Note: the PDK is modified. The flow below ran on IHP SG13G2 with a modified .lib file, in which the cells' delays, pin capacitances and power were randomly rescaled. The results are therefore not those of the original IHP SG13G2. The other PDK files (.lef, .gds, wire RC) are unchanged.

$ cat config.mk
export PLATFORM = ihp-sg13g2
export DESIGN_NAME = amt_recovery_ctrl
export DESIGN_NICKNAME = d
export VERILOG_FILES = /design/src/rtl/amt_recovery_ctrl_pkg.sv /design/src/rtl/amt_group_mask.sv /design/src/rtl/amt_recovery_ctrl.sv
export SDC_FILE = /design/constraint.sdc
export NUM_CORES = 1
export LEC_CHECK = 0
export BUFFER_PORTS_ARGS = -buffer_cell sg13g2_buf_2
export CORE_AREA = 18 18 81 84
export CTS_CLUSTER_SIZE = 8
export DETAILED_ROUTE_END_ITERATION = 10
export DIE_AREA = 0 0 99 102
export LIB_FILES = /design/modified/sg13g2_stdcell_typ_1p20V_25C.lib
export PLACE_DENSITY = 0.6
export RECOVER_POWER = 25
export SKIP_CTS_REPAIR_TIMING = 1
export SYNTH_ARGS = -nofsm -noshare
export SYNTH_HDL_FRONTEND = slang
export SYNTH_SLANG_ARGS = --single-unit
$ cat constraint.sdc
create_clock -name clk -period 1.2 [get_ports clk]
set_input_delay 0.18 -clock clk [delete_from_list [all_inputs] [get_ports clk]]
set_output_delay 0.18 -clock clk [all_outputs]
set_load 0.01 [all_outputs]
$ cat src/rtl/amt_recovery_ctrl_pkg.sv
`default_nettype none
// ============================================================================
// Module   : amt_recovery_ctrl_pkg
// Brief    : Shared sizing constants and state encoding for AMT recovery.
// Revision : 1.0 - initial release
// ============================================================================
package amt_recovery_ctrl_pkg;

   localparam int SIZE_RMT     = 34;
   localparam int SIZE_RMT_LOG = 6;
   localparam int COMMIT_WIDTH = 4;

   typedef enum logic [1:0] {
      IDLE = 2'd0,
      WALK = 2'd1,
      DONE = 2'd2
   } state_t;

endpackage
`default_nettype wire

$ cat src/rtl/amt_group_mask.sv
`default_nettype none
// ============================================================================
// Module   : amt_group_mask
// Brief    : Lane-enable mask for one 4-entry copy group starting at i_base.
// Revision : 1.0 - initial release
// ============================================================================
module amt_group_mask
   import amt_recovery_ctrl_pkg::*;
#(
   parameter int SIZE_RMT     = amt_recovery_ctrl_pkg::SIZE_RMT,
   parameter int SIZE_RMT_LOG = amt_recovery_ctrl_pkg::SIZE_RMT_LOG
) (
   input  logic [SIZE_RMT_LOG:0]   i_base,
   output logic [COMMIT_WIDTH-1:0] o_laneEn
);

   for (genvar k = 0; k < COMMIT_WIDTH; k++) begin : g_lane
      assign o_laneEn[k] = (32'(i_base) + 32'(k)) < 32'(SIZE_RMT);
   end

endmodule
`default_nettype wire

$ cat src/rtl/amt_recovery_ctrl.sv
`default_nettype none
// ============================================================================
// Module   : amt_recovery_ctrl
// Brief    : Walks the AMT four entries per cycle, copying it into the RMT.
// Revision : 1.0 - initial release
// ============================================================================
module amt_recovery_ctrl
   import amt_recovery_ctrl_pkg::*;
#(
   parameter int SIZE_RMT     = amt_recovery_ctrl_pkg::SIZE_RMT,
   parameter int SIZE_RMT_LOG = amt_recovery_ctrl_pkg::SIZE_RMT_LOG
) (
   input  logic                    clk,
   input  logic                    reset,
   input  logic                    recoverReq_i,
   output logic                    recoverBusy_o,
   output logic [SIZE_RMT_LOG-1:0] recoverBase_o,
   output logic [COMMIT_WIDTH-1:0] rmtWrEn_o,
   output logic                    commitHold_o,
   output logic                    recoverDone_o
);

   // One extra bit so base+4 past the table end never wraps to zero.
   localparam logic [SIZE_RMT_LOG:0] C_STEP = (SIZE_RMT_LOG + 1)'(COMMIT_WIDTH);

   state_t                  r_state;
   logic [SIZE_RMT_LOG:0]   r_base;
   logic                    r_busy;
   logic                    r_done;
   logic [COMMIT_WIDTH-1:0] r_wrEn;

   logic [SIZE_RMT_LOG:0]   w_baseInc;
   logic [SIZE_RMT_LOG:0]   w_baseNext;
   logic                    w_lastGroup;
   logic [COMMIT_WIDTH-1:0] w_maskNext;

   assign w_baseInc   = r_base + C_STEP;
   assign w_lastGroup = 32'(w_baseInc) >= 32'(SIZE_RMT);
   assign w_baseNext  = recoverReq_i ? '0 : w_baseInc;

   amt_group_mask #(
      .SIZE_RMT     (SIZE_RMT),
      .SIZE_RMT_LOG (SIZE_RMT_LOG)
   ) u_groupMask (
      .i_base   (w_baseNext),
      .o_laneEn (w_maskNext)
   );

   always_ff @(posedge clk) begin
      if (reset) begin
         r_state <= IDLE;
         r_base  <= '0;
         r_busy  <= 1'b0;
         r_done  <= 1'b0;
         r_wrEn  <= '0;
      end else begin
         case (r_state)
            IDLE: begin
               r_done <= 1'b0;
               if (recoverReq_i) begin
                  r_state <= WALK;
                  r_base  <= '0;
                  r_busy  <= 1'b1;
                  r_wrEn  <= w_maskNext;
               end
            end
            WALK: begin
               // A new request restarts from base 0 instead of finishing.
               if (recoverReq_i || !w_lastGroup) begin
                  r_base <= w_baseNext;
                  r_wrEn <= w_maskNext;
               end else begin
                  r_state <= DONE;
                  r_wrEn  <= '0;
                  r_done  <= 1'b1;
               end
            end
            DONE: begin
               r_done <= 1'b0;
               r_base <= '0;
               if (recoverReq_i) begin
                  r_state <= WALK;
                  r_wrEn  <= w_maskNext;
               end else begin
                  r_state <= IDLE;
                  r_busy  <= 1'b0;
               end
            end
            default: begin
               r_state <= IDLE;
               r_base  <= '0;
               r_busy  <= 1'b0;
               r_done  <= 1'b0;
               r_wrEn  <= '0;
            end
         endcase
      end
   end

   assign recoverBusy_o = r_busy;
   assign commitHold_o  = r_busy;
   assign recoverDone_o = r_done;
   assign rmtWrEn_o     = r_wrEn;
   assign recoverBase_o = r_base[SIZE_RMT_LOG-1:0];

endmodule
`default_nettype wire

$ cat ihp-sg13g2_excerpts/config.mk
# From ihp-sg13g2/config.mk (excerpt)
# A value set with ?= is a default, which the design's own settings replace.
export DONT_USE_CELLS += \
sg13g2_lgcp_1 \
sg13g2_sighold \
sg13g2_slgcp_1 \
sg13g2_dfrbp_2
export MIN_ROUTING_LAYER    ?= Metal2
export MAX_ROUTING_LAYER    ?= Metal5
$ cat ihp-sg13g2_excerpts/tech.lef
# From ihp-sg13g2/lef/sg13g2_tech.lef (excerpt)
LAYER Metal2
  TYPE ROUTING ;
  DIRECTION VERTICAL ;
  PITCH 0.48 ;
  WIDTH 0.20 ;
END Metal2
LAYER Metal3
  TYPE ROUTING ;
  DIRECTION HORIZONTAL ;
  PITCH 0.42 ;
  WIDTH 0.20 ;
END Metal3
LAYER Metal4
  TYPE ROUTING ;
  DIRECTION VERTICAL ;
  PITCH 0.48 ;
  WIDTH 0.20 ;
END Metal4
LAYER Metal5
  TYPE ROUTING ;
  DIRECTION HORIZONTAL ;
  PITCH 0.42 ;
  WIDTH 0.20 ;
END Metal5
# From ihp-sg13g2/lef/sg13g2_stdcell.lef (excerpt)
SITE CoreSite
  CLASS CORE ;
  SIZE 0.48 BY 3.78 ;
END CoreSite
$ cat ihp-sg13g2_excerpts/setRC.tcl
# From ihp-sg13g2/setRC.tcl (excerpt)
# Resistance in kohm and capacitance in pF, per um of wire. Final timing uses extracted values instead.
set_layer_rc -layer Metal2 -resistance 2.53519E-03 -capacitance 1.69121E-04
set_layer_rc -layer Metal3 -resistance 1.54329E-03 -capacitance 1.82832E-04
set_layer_rc -layer Metal4 -resistance 6.31424E-04 -capacitance 1.66454E-04
set_layer_rc -layer Metal5 -resistance 6.84051E-04 -capacitance 8.57431E-05
set_wire_rc -signal -resistance 2.07259E-03 -capacitance 1.73072E-04
set_wire_rc -clock -resistance 2.48603E-03 -capacitance 1.44812E-04
$ cat ihp-sg13g2_excerpts/modified/cells.lib
/* modified .lib: these are not the original PDK's values */
/* An excerpt, not the whole library; the values are the modified ones that the flow read. It holds,
   for a selection of cell families, the type with the most instances after synthesis of the first
   run. Some cells of the worst setup path after synthesis of the first run are included. Delay
   tables are given for some arcs of that path, cut to the rows and columns near its slews and
   loads. Where several tables fit an arc's edges, the slowest sets its delay; tables that set no
   delay on this path are left out. The other tables are samples, cut to their first index points.
   Everything else is left out. */
/* /design/modified/sg13g2_stdcell_typ_1p20V_25C.lib (modified) */
library (sg13g2_stdcell_typ_1p20V_25C) {
  delay_model : table_lookup;
  capacitive_load_unit (1,pf);
  leakage_power_unit : "1pW";
  time_unit : "1ns";
  voltage_unit : "1V";
  nom_voltage : 1.2;
  power_lut_template (POWER_7x7ds1) {
    variable_1 : input_transition_time;
    variable_2 : total_output_net_capacitance;
  }
  lu_table_template (TIMING_DELAY_7x7ds1) {
    variable_1 : input_net_transition;
    variable_2 : total_output_net_capacitance;
  }
  power_lut_template (passive_POWER_7x1ds1) {
    variable_1 : input_transition_time;
  }
  cell (sg13g2_a21oi_1) {
    area : 9.072;
    cell_leakage_power : 53.8042;
    pin (Y) {
      direction : "output";
      function : "!((A1*A2)+B1)";
    }
    pin (A1) {
      direction : "input";
      capacitance : 0.00286322;
    }
    pin (A2) {
      direction : "input";
      capacitance : 0.00289702;
    }
    pin (B1) {
      direction : "input";
      capacitance : 0.00273438;
    }
  }
  cell (sg13g2_a22oi_1) {
    area : 10.8486;
    pin (Y) {
      direction : "output";
      function : "!((A1*A2)+(B1*B2))";
      timing () {
        related_pin : "A1";
        timing_sense : negative_unate;
        timing_type : combinational;
        when : "(A2 * B1)";
        cell_fall (TIMING_DELAY_7x7ds1) {
          index_1 ("0.0186, 0.0966");
          index_2 ("0.001, 0.0234");
          values ( \
            "0.0453786, 0.142463", \
            "0.0776079, 0.185343" \
          );
        }
      }
    }
    pin (A1) {
      direction : "input";
      capacitance : 0.00294843;
    }
    pin (A2) {
      direction : "input";
      capacitance : 0.00294091;
    }
    pin (B1) {
      direction : "input";
      capacitance : 0.00288598;
    }
    pin (B2) {
      direction : "input";
      capacitance : 0.00286462;
    }
  }
  cell (sg13g2_and2_1) {
    area : 9.072;
    cell_leakage_power : 115.592;
    pin (X) {
      direction : "output";
      function : "(A*B)";
    }
    pin (A) {
      direction : "input";
      capacitance : 0.00272054;
    }
    pin (B) {
      direction : "input";
      capacitance : 0.00271365;
    }
  }
  cell (sg13g2_and3_2) {
    area : 12.7008;
    pin (X) {
      direction : "output";
      function : "(A*B*C)";
      timing () {
        related_pin : "C";
        timing_sense : positive_unate;
        timing_type : combinational;
        cell_rise (TIMING_DELAY_7x7ds1) {
          index_1 ("0.0186, 0.0966, 0.174, 0.3294");
          index_2 ("0.001, 0.0468");
          values ( \
            "0.142513, 0.24387", \
            "0.176738, 0.278411", \
            "0.202824, 0.305914", \
            "0.244004, 0.350976" \
          );
        }
      }
    }
    pin (A) {
      direction : "input";
      capacitance : 0.00273327;
    }
    pin (B) {
      direction : "input";
      capacitance : 0.00270064;
    }
    pin (C) {
      direction : "input";
      capacitance : 0.00270479;
    }
  }
  cell (sg13g2_buf_1) {
    area : 7.2576;
    cell_leakage_power : 69.4997;
    pin (X) {
      direction : "output";
      function : "A";
      timing () {
        related_pin : "A";
        timing_sense : positive_unate;
        timing_type : combinational;
        cell_rise (TIMING_DELAY_7x7ds1) {
          index_1 ("0.0186, 0.0966");
          index_2 ("0.001, 0.0234");
          values ( \
            "0.0596411, 0.138378", \
            "0.0995692, 0.179074" \
          );
        }
      }
      internal_power () {
        related_pin : "A";
        rise_power (POWER_7x7ds1) {
          index_1 ("0.0186, 0.0966, 0.174");
          index_2 ("0.001, 0.0234");
          values ( \
            "0.00965737, 0.0103503", \
            "0.00919875, 0.0097667", \
            "0.00926296, 0.00967959" \
          );
        }
      }
    }
    pin (A) {
      direction : "input";
      capacitance : 0.00174281;
    }
  }
  cell (sg13g2_dfrbpq_1) {
    area : 48.9888;
    cell_leakage_power : 413.518;
    pin (Q) {
      direction : "output";
      function : "IQ";
      timing () {
        related_pin : "CLK";
        timing_sense : non_unate;
        timing_type : rising_edge;
        cell_rise (TIMING_DELAY_7x7ds1) {
          index_1 ("0.0186, 0.0966, 0.174");
          index_2 ("0.001, 0.0234");
          values ( \
            "0.239157, 0.338981", \
            "0.296641, 0.397344", \
            "0.335915, 0.436433" \
          );
        }
      }
    }
    pin (CLK) {
      direction : "input";
      capacitance : 0.00254811;
      internal_power () {
        rise_power (passive_POWER_7x1ds1) {
          index_1 ("0.0186, 0.0966, 0.174");
          values ( \
            "0.0130352, 0.0125794, 0.0126105" \
          );
        }
      }
    }
    pin (D) {
      direction : "input";
      capacitance : 0.00130605;
    }
    pin (RESET_B) {
      direction : "input";
      capacitance : 0.00467973;
    }
    ff (IQ,IQN) {
      clear : "RESET_B'";
      clocked_on : "CLK";
      next_state : "D";
    }
  }
  cell (sg13g2_inv_1) {
    area : 5.4432;
    cell_leakage_power : 33.3917;
    pin (Y) {
      direction : "output";
      function : "!(A)";
      timing () {
        related_pin : "A";
        timing_sense : negative_unate;
        timing_type : combinational;
        cell_rise (TIMING_DELAY_7x7ds1) {
          index_1 ("0.0186, 0.0966");
          index_2 ("0.001, 0.0234, 0.039");
          values ( \
            "0.0211816, 0.0874438, 0.131981", \
            "0.0410284, 0.1312, 0.177512" \
          );
        }
      }
    }
    pin (A) {
      direction : "input";
      capacitance : 0.00235131;
    }
  }
  cell (sg13g2_mux2_1) {
    area : 18.144;
    cell_leakage_power : 177.364;
    pin (X) {
      direction : "output";
      function : "(!S*A0)+(S*A1)";
      timing () {
        related_pin : "S";
        timing_sense : negative_unate;
        timing_type : combinational;
        when : "(A0 * !A1)";
        cell_fall (TIMING_DELAY_7x7ds1) {
          index_1 ("0.0186, 0.0966");
          index_2 ("0.001, 0.0234");
          values ( \
            "0.209297, 0.309073", \
            "0.259708, 0.359375" \
          );
        }
      }
    }
    pin (A0) {
      direction : "input";
      capacitance : 0.00241908;
    }
    pin (A1) {
      direction : "input";
      capacitance : 0.00250961;
    }
    pin (S) {
      direction : "input";
      capacitance : 0.00439377;
    }
  }
  cell (sg13g2_nand2_1) {
    area : 7.2576;
    cell_leakage_power : 34.9356;
    pin (Y) {
      direction : "output";
      function : "!(A*B)";
      timing () {
        related_pin : "A";
        timing_sense : negative_unate;
        timing_type : combinational;
        cell_rise (TIMING_DELAY_7x7ds1) {
          index_1 ("0.0186, 0.0966, 0.174");
          index_2 ("0.001, 0.0234, 0.039");
          values ( \
            "0.0270344, 0.103364, 0.154814", \
            "0.0520097, 0.15412, 0.207406", \
            "0.0644734, 0.194337, 0.253986" \
          );
        }
      }
    }
    pin (A) {
      direction : "input";
      capacitance : 0.00300137;
    }
    pin (B) {
      direction : "input";
      capacitance : 0.00309724;
    }
  }
  cell (sg13g2_nor2_1) {
    area : 7.2576;
    cell_leakage_power : 41.4618;
    pin (Y) {
      direction : "output";
      function : "!(A+B)";
    }
    pin (A) {
      direction : "input";
      capacitance : 0.00240214;
    }
    pin (B) {
      direction : "input";
      capacitance : 0.00230606;
    }
  }
  cell (sg13g2_nor2_2) {
    area : 10.8864;
    pin (Y) {
      direction : "output";
      function : "!(A+B)";
      timing () {
        related_pin : "B";
        timing_sense : negative_unate;
        timing_type : combinational;
        cell_rise (TIMING_DELAY_7x7ds1) {
          index_1 ("0.0966, 0.174");
          index_2 ("0.001, 0.0234");
          values ( \
            "0.044363, 0.114588", \
            "0.0534456, 0.138987" \
          );
        }
      }
    }
    pin (A) {
      direction : "input";
      capacitance : 0.00458462;
    }
    pin (B) {
      direction : "input";
      capacitance : 0.00442741;
    }
  }
  cell (sg13g2_o21ai_1) {
    area : 9.072;
    cell_leakage_power : 82.316;
    pin (Y) {
      direction : "output";
      function : "!((A1+A2)*B1)";
      timing () {
        related_pin : "A1";
        timing_sense : negative_unate;
        timing_type : combinational;
        cell_rise (TIMING_DELAY_7x7ds1) {
          index_1 ("0.0186, 0.0966");
          index_2 ("0.001, 0.0234");
          values ( \
            "0.0561469, 0.187847", \
            "0.0800926, 0.215067" \
          );
        }
      }
      internal_power () {
        related_pin : "B1";
        rise_power (POWER_7x7ds1) {
          index_1 ("0.0186, 0.0966, 0.174");
          index_2 ("0.001, 0.0234");
          values ( \
            "0.00181245, 0.00236207", \
            "0.00164831, 0.00210947", \
            "0.001807, 0.00195466" \
          );
        }
      }
    }
    pin (A1) {
      direction : "input";
      capacitance : 0.00370871;
    }
    pin (A2) {
      direction : "input";
      capacitance : 0.00367466;
    }
    pin (B1) {
      direction : "input";
      capacitance : 0.00353059;
    }
  }
  cell (sg13g2_or3_2) {
    area : 14.5152;
    cell_leakage_power : 92.0079;
    pin (X) {
      direction : "output";
      function : "(A+B+C)";
      timing () {
        related_pin : "A";
        timing_sense : positive_unate;
        timing_type : combinational;
        cell_rise (TIMING_DELAY_7x7ds1) {
          index_1 ("0.0186, 0.0966, 0.174");
          index_2 ("0.001, 0.0468");
          values ( \
            "0.0625537, 0.124426", \
            "0.0993258, 0.161792", \
            "0.125672, 0.189841" \
          );
        }
      }
    }
    pin (A) {
      direction : "input";
      capacitance : 0.00199098;
    }
    pin (B) {
      direction : "input";
      capacitance : 0.00194159;
    }
    pin (C) {
      direction : "input";
      capacitance : 0.00184547;
    }
  }
  cell (sg13g2_tiehi) {
    area : 7.2576;
    cell_leakage_power : 24.9684;
    pin (L_HI) {
      direction : "output";
      function : "1";
    }
  }
}
The following results are with the modified .lib, not the original.
== After elaboration in Yosys (flattened, before gate mapping) ==
Cells that the tools add are included.
Word-level totals
  output and inout port bits: 13
  flip-flop bits (word level): 15
  word-level logic and storage cells: 44
  input bits: 3
Operators by class
  eq/ne operators: 7
  reduce and logical (&&, ||, !) cells: 8
  multiplexer cells: 14
  add/subtract/negate cells: 4
  $lt $le $gt $ge: 5
  bitwise operators: 1
Operator list (count)
  $lt A32 B6 Y1 const B: 3
  $mux W7: 3
  $add A7 B2 Y8 const B: 2
  $pmux W7 S2: 1
  $add A7 B1 Y8 const B: 1
  $mux W4: 2
  $ne A2 B2 Y1 const B: 4
  $pmux W4 S2: 1
  $add A7 B3 Y7 const B: 1
  $ge A7 B6 Y1 const B: 1
  $lt A7 B6 Y1 const B: 1
  $pmux W2 S3: 1
  $mux W2: 2
  $reduce_and A2 Y1: 2
  $reduce_or A2 Y1: 2
  $mux W1: 3
  $pmux W1 S3: 1
  $reduce_and A3 Y1: 1
  $eq A2 B1 Y1 const B: 1
  $eq A2 B2 Y1 const B: 1
  $logic_not A2 Y1: 1
  $ne A2 B1 Y1 const B: 1
  $logic_not A1 Y1: 1
  $logic_or A1 B1 Y1: 1
  $not A1 Y1: 1

== Logic depth before layout (Yosys ltp) ==
Gate-level depths: netlist of the first run.
  word-level depth: 6
  depth in mapped cells: 5

== By module ==
From an unflattened synthesis of the first run, not the netlist that was laid out.
Second synthesis, totals
  cells, all modules: 103
  area, all modules: 1545.7 µm²
By module, submodules not included
  amt_recovery_ctrl: area an instance 1465.9 µm², instances 1, cells each 95
  amt_group_mask: area an instance 79.8 µm², instances 1, cells each 8

== Worst setup path after synthesis of the first run ==
No wires, ideal clock.
  path kind: reg-to-reg
  from: register r_base[2]
  to: register r_base[2]
  slack: -0.026 ns
  stages on the path, launching flop included: 5
  arrival time: 1.031 ns
  buffers on the path: 0
  period minus slack after synthesis: 1.226 ns
  setup time: 0.195 ns
  path through: dfrbpq_1 and3_2 a22oi_1 nor2_2 mux2_1
Between the ends
  longest elaborated chain between the ends: 6
RTL lines
  from (decl): line amt_recovery_ctrl.sv:27  | logic [SIZE_RMT_LOG:0] r_base;
  from (signal assigned): line amt_recovery_ctrl.sv:70  | r_base <= w_baseNext;
  $add A7 B3 Y7 (*): line amt_recovery_ctrl.sv:37  | assign w_baseInc = r_base + C_STEP;
  $ge A7 B6 Y1: line amt_recovery_ctrl.sv:38  | assign w_lastGroup = 32'(w_baseInc) >= 32'(SIZE_RMT);
  $logic_not A1 Y1: line amt_recovery_ctrl.sv:69  | if (recoverReq_i || !w_lastGroup) begin
  $logic_or A1 B1 Y1: line amt_recovery_ctrl.sv:69
  $ne A2 B2 Y1 (no source line)
  $reduce_and A2 Y1 (no source line)
Mark *: on every way between the ends. The rest lies on a longest branch, timed or not. The select of a mux whose other input is x is not followed.
A chain may end at the register's enable or synchronous reset.

== Worst setup path after layout of the first run ==
  from: register r_base[2]
  to: register r_base[3]
Same word-level chain as after synthesis.

== Use of the excerpt's cells after synthesis of the first run ==
Cells by type
  dfrbpq_1: count 15, total area 734.8 µm²
  buf_1: count 9, total area 65.3 µm²
  o21ai_1: count 7, total area 63.5 µm²
  inv_1: count 7, total area 38.1 µm²
  a21oi_1: count 6, total area 54.4 µm²
  and2_1: count 6, total area 54.4 µm²
  nor2_1: count 6, total area 43.5 µm²
  nand2_1: count 4, total area 29.0 µm²
  mux2_1: count 1, total area 18.1 µm²
  or3_2: count 1, total area 14.5 µm²
  and3_2: count 1, total area 12.7 µm²
  nor2_2: count 1, total area 10.9 µm²
  a22oi_1: count 1, total area 10.8 µm²
  tiehi: count 1, total area 7.3 µm²
  types not in the excerpt (9): count 18, total area 186.9 µm²
  total: count 84, total area 1344.4 µm²

== Cell delays on the worst setup path before layout of the first run ==
No wires, ideal clock.
Launch
  path kind: reg-to-reg
  launch clock arrival: 0.0000 ns
Arcs
  dfrbpq_1: arc CLK to Q, transitions rise to rise, slew at the input 0.0000 ns, fanout 8, load 0.0217 pF, cell delay 0.3176 ns, arrival at the output 0.3176 ns
  and3_2: arc C to X, transitions rise to rise, slew at the input 0.1479 ns, fanout 6, load 0.0175 pF, cell delay 0.2310 ns, arrival at the output 0.5486 ns
  a22oi_1: arc A1 to Y, transitions rise to fall, slew at the input 0.0727 ns, fanout 7, load 0.0205 pF, cell delay 0.1588 ns, arrival at the output 0.7074 ns
  nor2_2: arc B to Y, transitions fall to rise, slew at the input 0.1473 ns, fanout 3, load 0.0097 pF, cell delay 0.0814 ns, arrival at the output 0.7888 ns
  mux2_1: arc S to X, transitions rise to fall, slew at the input 0.0678 ns, fanout 1, load 0.0013 pF, cell delay 0.2425 ns, arrival at the output 1.0313 ns
At the end point
  arrival time: 1.0313 ns
  required time: 1.0052 ns
  slack: -0.0261 ns

The following results are with the modified .lib, not the original.
==> metrics.txt, run 1 <==
clock power share 0.269; crit path launch type flip-flop; Pre-Repair DR Iteration Count 4; Post-Syn Area 1344 sq um; status finished clean; Setup CP Type reg2reg; Initial Utilization 0.3353; vias in the first global route 684; dpl cells 113; Fin. Hold Viols 0; Sw Share 0.1298; IO buf count 15; Slowest cell on crit path dfrbpq_2; WL final 2.497 mm; CP delay by family, top flip-flops; Max Fclk 0.8357 GHz; gpl congestion 0.4706; fraction of layout cells with a size suffix above 1 0.2143; Int Pwr 1.084 mW; gr ovfl total 0; worst setup margin 3.443 ps; worst-path cell chain and3_2 > a22oi_1 > buf_1 > or3_2 > a21oi_2; Slew HR 0.9190; non-filler cells, final 126; io pins 16; filler cell count 272; CP Max Fanout 6; CTS Sinks 15; initial antenna violation count 0; HPWL Detailed 1.853 mm; Finish-stage setup viols 0; largest net degree at the start of global routing 9; final core utilization 0.4240; HP Class in2reg; sequential-to-total area share from yosys stat 0.5466; dpl cell area 1586 sq um; Post-DRT Antenna Nets 0; Gate power share 0.062; Max clock buf depth 2; CP max stage delay 330 ps; Well Taps 0; drt first-iter violations 49; # nets final 128; max-fanout violation count 0; antenna cells 0; Final Skew 11.96 ps; RSZ-0062 raised after global routing true; Setup WS pre-CTS -22.89 ps; CP required 1230 ps; VDD IR max 3771 uV; number of max-cap violations 0; Slew @ Worst Pin 203.2 ps; Clock transition at path regs 50 ps; Pwr Density 732.5 nW/um^2; die width 99 um; period utilization 0.9971; Max Slew Vio Count 0; Buf/Inv on CP 1; num rows 17; Pleak 67.63 nW; register share of total power 0.669; first-pass GRT wire length 3.981 mm; Routed WL per cell 19.82 um; Synth Instances 84; gr usage total 0.03849; die extent in y 102 um; switching pwr 0.1617 mW; vias post-DR 664; Critical Path AT 1230 ps; DRC violations left 0; CTS buffer count 5; Synth Warn # 1; core area 4010 sq um; mean post-synth cell area 16.01 sq um; Main synth FF type dfrbpq_1; fin crit period 1197 ps; Area Growth Syn to Fin 26.45%; Critical Path Sink Type flip-flop; CTS tree built; Synth Register Bits 15; die area 10100 sq um; post-synth cell types 23; insertion delay to the later sink of the worst-skew pair 230 ps; drt via density 5.270; Root Buffer buf_2; H-tree levels 2; Post-Layout Inst Area 1700 sq um
-- layer usage --
| layer | track usage | vias up | wire length, um |
|---|---|---|---|
| Metal5 | 0 | - | 0 |
| Metal2 | 0.09967 | 295 | 1369 |
| Metal4 | 0.0009403 | 0 | 38 |
| Metal1 | - | 352 | - |
| Metal3 | 0.05760 | 17 | 1089 |
-- per-stage QoR --
stage / hold slack (ps) / setup TNS (ps) / power (mW)
after CTS: 119.4 / -85.61 / 1.253
after floorplan: 251.0 / 0 / 0.8922
after detailed placement: 364.8 / -22.89 / 0.9263
after global routing: 104.9 / -279.9 / 1.289
final: 130.4 / 0 / 1.245
after global placement: 366.1 / 0 / 0.9242
-- final cells by class --
cell class                 instances  area [sq um]  share of cell area
sequential                        15         742.1              0.4365
multi-input combinational         52         504.4              0.2967
timing repair buffer              29         232.2              0.1366
tie                               15         108.9             0.06403
clock buffer                       8         74.39             0.04376
inverter                           7         38.10             0.02241
-- worst paths after layout --
check	from	endpoint	slack (ps)	cells after the start
worst max-delay path	r_base[2]	r_base[3]	3	5
worst max register to register	r_base[2]	r_base[3]	3	5
worst min register to register	r_base[6]	r_base[6]	410	2
worst min-delay path	reset	commitHold_o	130	2
-- synthesized netlist by cell type, types with 2 or more instances --
| cell | number | area share |
|---|---|---|
| a21o_1 | 2 | 0.019 |
| o21ai_1 | 7 | 0.047 |
| and2_1 | 6 | 0.040 |
| nor3_1 | 5 | 0.034 |
| dfrbpq_1 | 15 | 0.55 |
| nand4_1 | 3 | 0.024 |
| buf_1 | 9 | 0.049 |
| nand2_1 | 4 | 0.022 |
| inv_1 | 7 | 0.028 |
| nand2b_1 | 3 | 0.020 |
| a21oi_1 | 6 | 0.040 |
| nor2_1 | 6 | 0.032 |
-- placed cells by master, fill, tap and decap left out, types with 4 or more instances in the layout --
| cell type | instances |
|---|---|
| a21oi_1 | 5 |
| and2_1 | 6 |
| buf_1 | 19 |
| buf_2 | 17 |
| dfrbpq_1 | 11 |
| dfrbpq_2 | 4 |
| inv_1 | 7 |
| nand2_1 | 4 |
| nor2_1 | 6 |
| nor3_1 | 5 |
| o21ai_1 | 7 |
| tiehi | 15 |
-- state kept, by name (all words and copies together) (netlist names) --
register,cells
r_state,2
rmtWrEn_o,4
recoverDone_o,1
r_base,7
commitHold_o,1
-- cell families (layout without fill, tap and decap cells) --
group | Yosys count | in the layout | share of synthesized area
muxes | 1 | 1 | 0.01350
AOI/OAI and AO/OA | 17 | 17 | 0.1255
DFF | 15 | 15 | 0.5466
other | 1 | 15 | 0.005398
and+or+nand+nor | 34 | 34 | 0.2321
buffers and inverters | 16 | 44 | 0.07693
-- power by group through the flow --
stage                     logic [mW]  clock network [mW]  registers, mW
after floorplan               0.0463                   0          0.846
after global placement        0.0794                   0          0.845
after detailed placement      0.0807                   0          0.846
after CTS                     0.0807               0.340          0.832
after global routing          0.0872               0.367          0.834
final                         0.0776               0.335          0.833
Note: power is estimated with default switching activity, not from simulation.
==> run 2: changes to the inputs <==
--- a/config.mk
+++ b/config.mk
@@ -10,9 +10,10 @@
 export CTS_CLUSTER_SIZE = 8
 export DETAILED_ROUTE_END_ITERATION = 10
 export DIE_AREA = 0 0 99 102
+export GPL_ROUTABILITY_DRIVEN = 1
 export LIB_FILES = /design/modified/sg13g2_stdcell_typ_1p20V_25C.lib
 export PLACE_DENSITY = 0.6
-export RECOVER_POWER = 25
+export RECOVER_POWER = 100
 export SKIP_CTS_REPAIR_TIMING = 1
 export SYNTH_ARGS = -nofsm -noshare
 export SYNTH_HDL_FRONTEND = slang
The following results are with the modified .lib, not the original.
==> run 2 against run 1 <==
Clock skew about the same. Largest power group unchanged. Critical endpoint unchanged. Worst setup slack lost 0.81 ps. First-iteration DRC count shrank 6.1%. Critical path type unchanged. Die area unchanged. Power is 0.25% lower. Register-to-register slack barely moved. Clock power about the same. Sequential share of layout area rose by 0.14 points.
==> metrics.txt, run 2 (synthesis gave the netlist of run 1 again) <==
CTS Sinks 15 (unchanged); Post-DRT Antenna Nets 0 (unchanged); drt first-iter violations 46 (-6.1%); CP Max Fanout 6 (unchanged); CP required 1220 ps (about the same); Post-Layout Inst Area 1695 sq um (-0.32%); period utilization 0.9978 (about the same); Well Taps 0 (unchanged); vias post-DR 670 (+0.90%); non-filler cells, final 126 (unchanged); Metal2 WL 1.329 mm (-2.9%); Routed WL per cell 19.71 um (-0.52%); Pre-Repair DR Iteration Count 4 (unchanged); max reg flops 7 (unchanged); Critical Path AT 1220 ps (about the same); status finished clean; io pins 16 (unchanged); Slew @ Worst Pin 204.5 ps (+1.238 ps); dpl cell area 1586 sq um (unchanged); Pwr Density 732.9 nW/um^2 (about the same); commonest non-fill, non-tap cells in the layout buf_1 (22), tiehi (15), buf_2 (14); WL final 2.484 mm (-0.52%); Tot Pwr 1.242 mW (-0.25%); # nets final 128 (unchanged); Fin. Hold Viols 0 (unchanged); fraction of layout cells with a size suffix above 1 0.1905 (-0.02381); dpl cells 113 (unchanged); DRC violations left 0 (unchanged); number of max-cap violations 0 (unchanged); Reg2Reg Setup Slack 3 ps (about the same); Max Fclk 0.8352 GHz (about the same); total negative slack 0 ps (unchanged); die extent in y 102 um (unchanged); max-fanout violation count 0 (unchanged); H-tree levels 2 (unchanged); Max Slew Vio Count 0 (unchanged); gr usage total 0.03849 (unchanged); Finish-stage setup viols 0 (unchanged); Clock transition at path regs 50 ps (about the same); antenna cells 0 (unchanged); HP Class in2reg; vias in the first global route 684 (unchanged); Critical Path Sink Type flip-flop; Metal3 wire len 1.080 mm (-0.83%); CTS buffer count 5 (unchanged); Area Growth Syn to Fin 26.05%; IO buf count 15 (unchanged); num rows 17 (unchanged); HPWL Detailed 1.853 mm (unchanged); Setup CP Type reg2reg; die area 10100 sq um (unchanged); Reg with most FFs r_base; fin crit period 1197 ps (+0.8091 ps); Pleak 67.64 nW (about the same); gpl congestion 0.4706 (unchanged); RSZ-0062 raised after global routing true; initial antenna violation count 0 (unchanged); die width 99 um (unchanged); most common cell after layout, fill and taps aside buf_1; final core utilization 0.4226 (-0.001358); CTS tree built; crit path launch type flip-flop; wire length on Metal4 75 um (+97%); largest net degree at the start of global routing 9 (unchanged); Highest Signal Layer Metal4; Root Buffer buf_2; core area 4010 sq um (unchanged); Final Skew 11.76 ps (-0.2057 ps); insertion delay to the later sink of the worst-skew pair 220 ps (about the same); VDD IR max 3771 uV (about the same); gr ovfl total 0 (unchanged); Initial Utilization 0.3353 (unchanged); first-pass GRT wire length 3.981 mm (unchanged); drt via density 5.317 (+0.90%); Max clock buf depth 2 (unchanged); Slew HR 0.9185 (about the same)
## run 2: changes by cell type in the layout (fill, tap and decap cells not counted)
cell,change
buf_2,-3
buf_1,+3
## run 2: cell type report
| cell class | count | area [sq um] |
|---|---|---|
| Fill cell | 273 | 2315 |
| Sequential cell | 15 | 742.1 |
| Multi-Input combinational cell | 52 | 504.4 |
| Timing Repair Buffer | 29 | 226.8 |
| Tie cell | 15 | 108.9 |
| Clock buffer | 8 | 74.39 |
| Inverter | 7 | 38.10 |
## run 2: path summary, 6_finish.rpt
check        startpoint            to  depth (start not counted)
max reg2reg   r_base[2]     r_base[3]                          5
min reg2reg   r_base[6]     r_base[6]                          2
min               reset  commitHold_o                          2
max           r_base[2]     r_base[3]                          5
## run 2: report_power, final
part	total (mW)	internal (mW)	switching, mW
Combinational	0.0764	0.0387	0.0377
Clock	0.333	0.220	0.113
Sequential	0.833	0.824	0.00929
## run 2: per-layer routing
layer | vias up | GRT usage
Metal1 | 352 | -
Metal2 | 293 | 0.09967
Metal3 | 25 | 0.05760
Metal4 | 0 | 0.0009403
Metal5 | - | 0
## run 2: critical path, stage by stage, from the launching register on
cell      delay, ps
dfrbpq_2        330
and3_2          180
a22oi_1         140
buf_1           120
or3_2           150
a21oi_2          80
## run 2: stage by stage
stage / hold WS [ps] / worst slack (ps)
finish: 136.5 / 2.634
global route: 104.9 / -60.11
CTS: 119.4 / -57.05
detailed placement: 364.8 / -22.89
global placement: 366.1 / 40.17
floorplan: 251.0 / 22.98
==> run 3: changes to the inputs <==
--- a/config.mk
+++ b/config.mk
@@ -6,13 +6,13 @@
 export NUM_CORES = 1
 export LEC_CHECK = 0
 export BUFFER_PORTS_ARGS = -buffer_cell sg13g2_buf_2
-export CORE_AREA = 18 18 81 84
+export CORE_UTILIZATION = 30
 export CTS_CLUSTER_SIZE = 8
 export DETAILED_ROUTE_END_ITERATION = 10
-export DIE_AREA = 0 0 99 102
 export GPL_ROUTABILITY_DRIVEN = 1
 export LIB_FILES = /design/modified/sg13g2_stdcell_typ_1p20V_25C.lib
-export PLACE_DENSITY = 0.6
+export MAX_ROUTING_LAYER = Metal4
+export PLACE_DENSITY = 0.54
 export RECOVER_POWER = 100
 export SKIP_CTS_REPAIR_TIMING = 1
 export SYNTH_ARGS = -nofsm -noshare
The following results are with the modified .lib, not the original.
==> run 3 against run 2 <==
Via count shrank 10%. Core utilization fell by 2.9 points. Die area increased by 2.9%. Combinational power shrank 2%.
==> metrics.txt, run 3 (synthesis gave the netlist of run 1 again) <==
antenna cells 0 (unchanged); Setup CP Type reg2reg; die width 101.9 um (+3.0%); H-tree levels 2 (unchanged); HP Class in2reg; CTS Sinks 15 (unchanged); Tot Pwr 1.218 mW (-1.9%); commonest non-fill, non-tap cells in the layout buf_1 (24), tiehi (15), buf_2 (11), dfrbpq_1 (11); Max Slew Vio Count 0 (unchanged); WL final 2.277 mm (-8.3%); switching pwr 0.1524 mW (-4.5%); final core utilization 0.3939 (-0.02876); Pleak 74.52 nW (+10%); period utilization 0.9708 (-0.02702); drt first-iter violations 35 (-24%); Reg with most FFs r_base; Area Growth Syn to Fin 24.70%; status finished clean; die extent in y 101.9 um (about the same); total negative slack 0 ps (unchanged); CTS tree built; CP Max Fanout 6 (unchanged); io pins 16 (unchanged); crit path launch type flip-flop; RSZ-0062 raised after global routing true; Slew @ Worst Pin 235.0 ps (+30.59 ps); die area 10390 sq um (+2.9%); IO buf count 15 (unchanged); worst hold slack 136.8 ps (+0.3190 ps); largest net degree at the start of global routing 9 (unchanged); DRC violations left 0 (unchanged); Slew HR 0.9063 (-0.01220); VDD IR max 6967 uV (+85%); most common cell after layout, fill and taps aside buf_1; fin crit period 1165 ps (-32.42 ps); num rows 17 (unchanged); gr ovfl total 0 (unchanged); core area 4257 sq um (+6.2%); Post-DRT Antenna Nets 0 (unchanged); Final Skew 11.96 ps (+0.2046 ps); # nets final 128 (unchanged); combined area of the multi-input logic cells 499.0 sq um (-1.1%); Gate power share 0.061 (about the same); filler cell count 296 (+8.4%); Finish-stage setup viols 0 (unchanged); Pre-Repair DR Iteration Count 2 (-2); drt via density 4.816 (-9.4%); fraction of layout cells with a size suffix above 1 0.1600 (-0.03048); Post-Layout Inst Area 1677 sq um (-1.1%); HPWL Detailed 1.854 mm (about the same); max reg flops 7 (unchanged); Critical Path AT 1200 ps (-20 ps); number of max-cap violations 0 (unchanged); gr usage total 0.04748 (+0.008995); gpl congestion 0.5990 (+27%); Root Buffer buf_2; vias post-DR 602 (-10%); Fin. Hold Viols 0 (unchanged); register share of total power 0.682 (+0.011); Max Fclk 0.8584 GHz (+2.8%); max-fanout violation count 0 (unchanged); Well Taps 0 (unchanged); clock power share 0.256 (-0.012); dpl cell area 1600 sq um (+0.92%); Pwr Density 726.6 nW/um^2 (-0.87%); CP required 1240 ps (+20 ps); Critical Path Sink Type flip-flop; CTS buffer count 5 (unchanged); first-pass GRT wire length 3.751 mm (-5.8%); Int Pwr 1.066 mW (-1.5%); initial antenna violation count 0 (unchanged); Max clock buf depth 2 (unchanged); insertion delay to the later sink of the worst-skew pair 220 ps (about the same); flip-flop and latch area 742.1 sq um (unchanged); Sw Share 0.1251 (-0.003434); Initial Utilization 0.3159 (-0.01944); Routed WL per cell 18.22 um (-7.6%); Clock transition at path regs 60 ps (about the same); vias in the first global route 645 (-5.7%)
-- run 3: cell type report --
cell class	count	area share
Inverter	7	0.02273
Timing Repair Buffer	29	0.1320
Clock buffer	7	0.04004
Multi-Input combinational cell	52	0.2976
Tie cell	15	0.06493
Sequential cell	15	0.4426
-- run 3: through the flow --
step,setup WS [ps],std cells
after floorplan,22.98,98
final,35.05,125
after detailed placement,11.79,115
after global placement,32.12,115
after CTS,-9.653,122
after global routing,-42.23,125
-- run 3: final timing paths --
path	startpoint	endpoint	slack, ps	cells past startpoint
min	reset	commitHold_o	140	2
max	r_base[4]	r_base[2]	40	4
min reg2reg	r_base[6]	r_base[6]	400	2
max reg2reg	r_base[4]	r_base[2]	40	4
-- run 3: power groups by stage --
| stage | combinational (mW) | clock, mW | sequential (mW) |
|---|---|---|---|
| 6_report | 0.0748 | 0.312 | 0.831 |
| 5_1_grt | 0.0864 | 0.343 | 0.831 |
| 4_1_cts | 0.0813 | 0.321 | 0.831 |
| 3_5_place_dp | 0.0810 | 0 | 0.845 |
| 3_3_place_gp | 0.0810 | 0 | 0.845 |
| 2_1_floorplan | 0.0463 | 0 | 0.846 |
-- run 3: per-layer routing --
layer | GRT usage | vias to the layer above | wire (um)
Metal4 | 0 | 0 | 24
Metal5 | - | - | 0
Metal2 | 0.09337 | 241 | 1289
Metal1 | - | 355 | -
Metal3 | 0.04865 | 6 | 963
-- run 3: critical path: stages (launching register included) --
cell and delay (ps):
dfrbpq_2 310, and3_2 170, a22oi_1 150, nor2_2 110
mux2_1 250
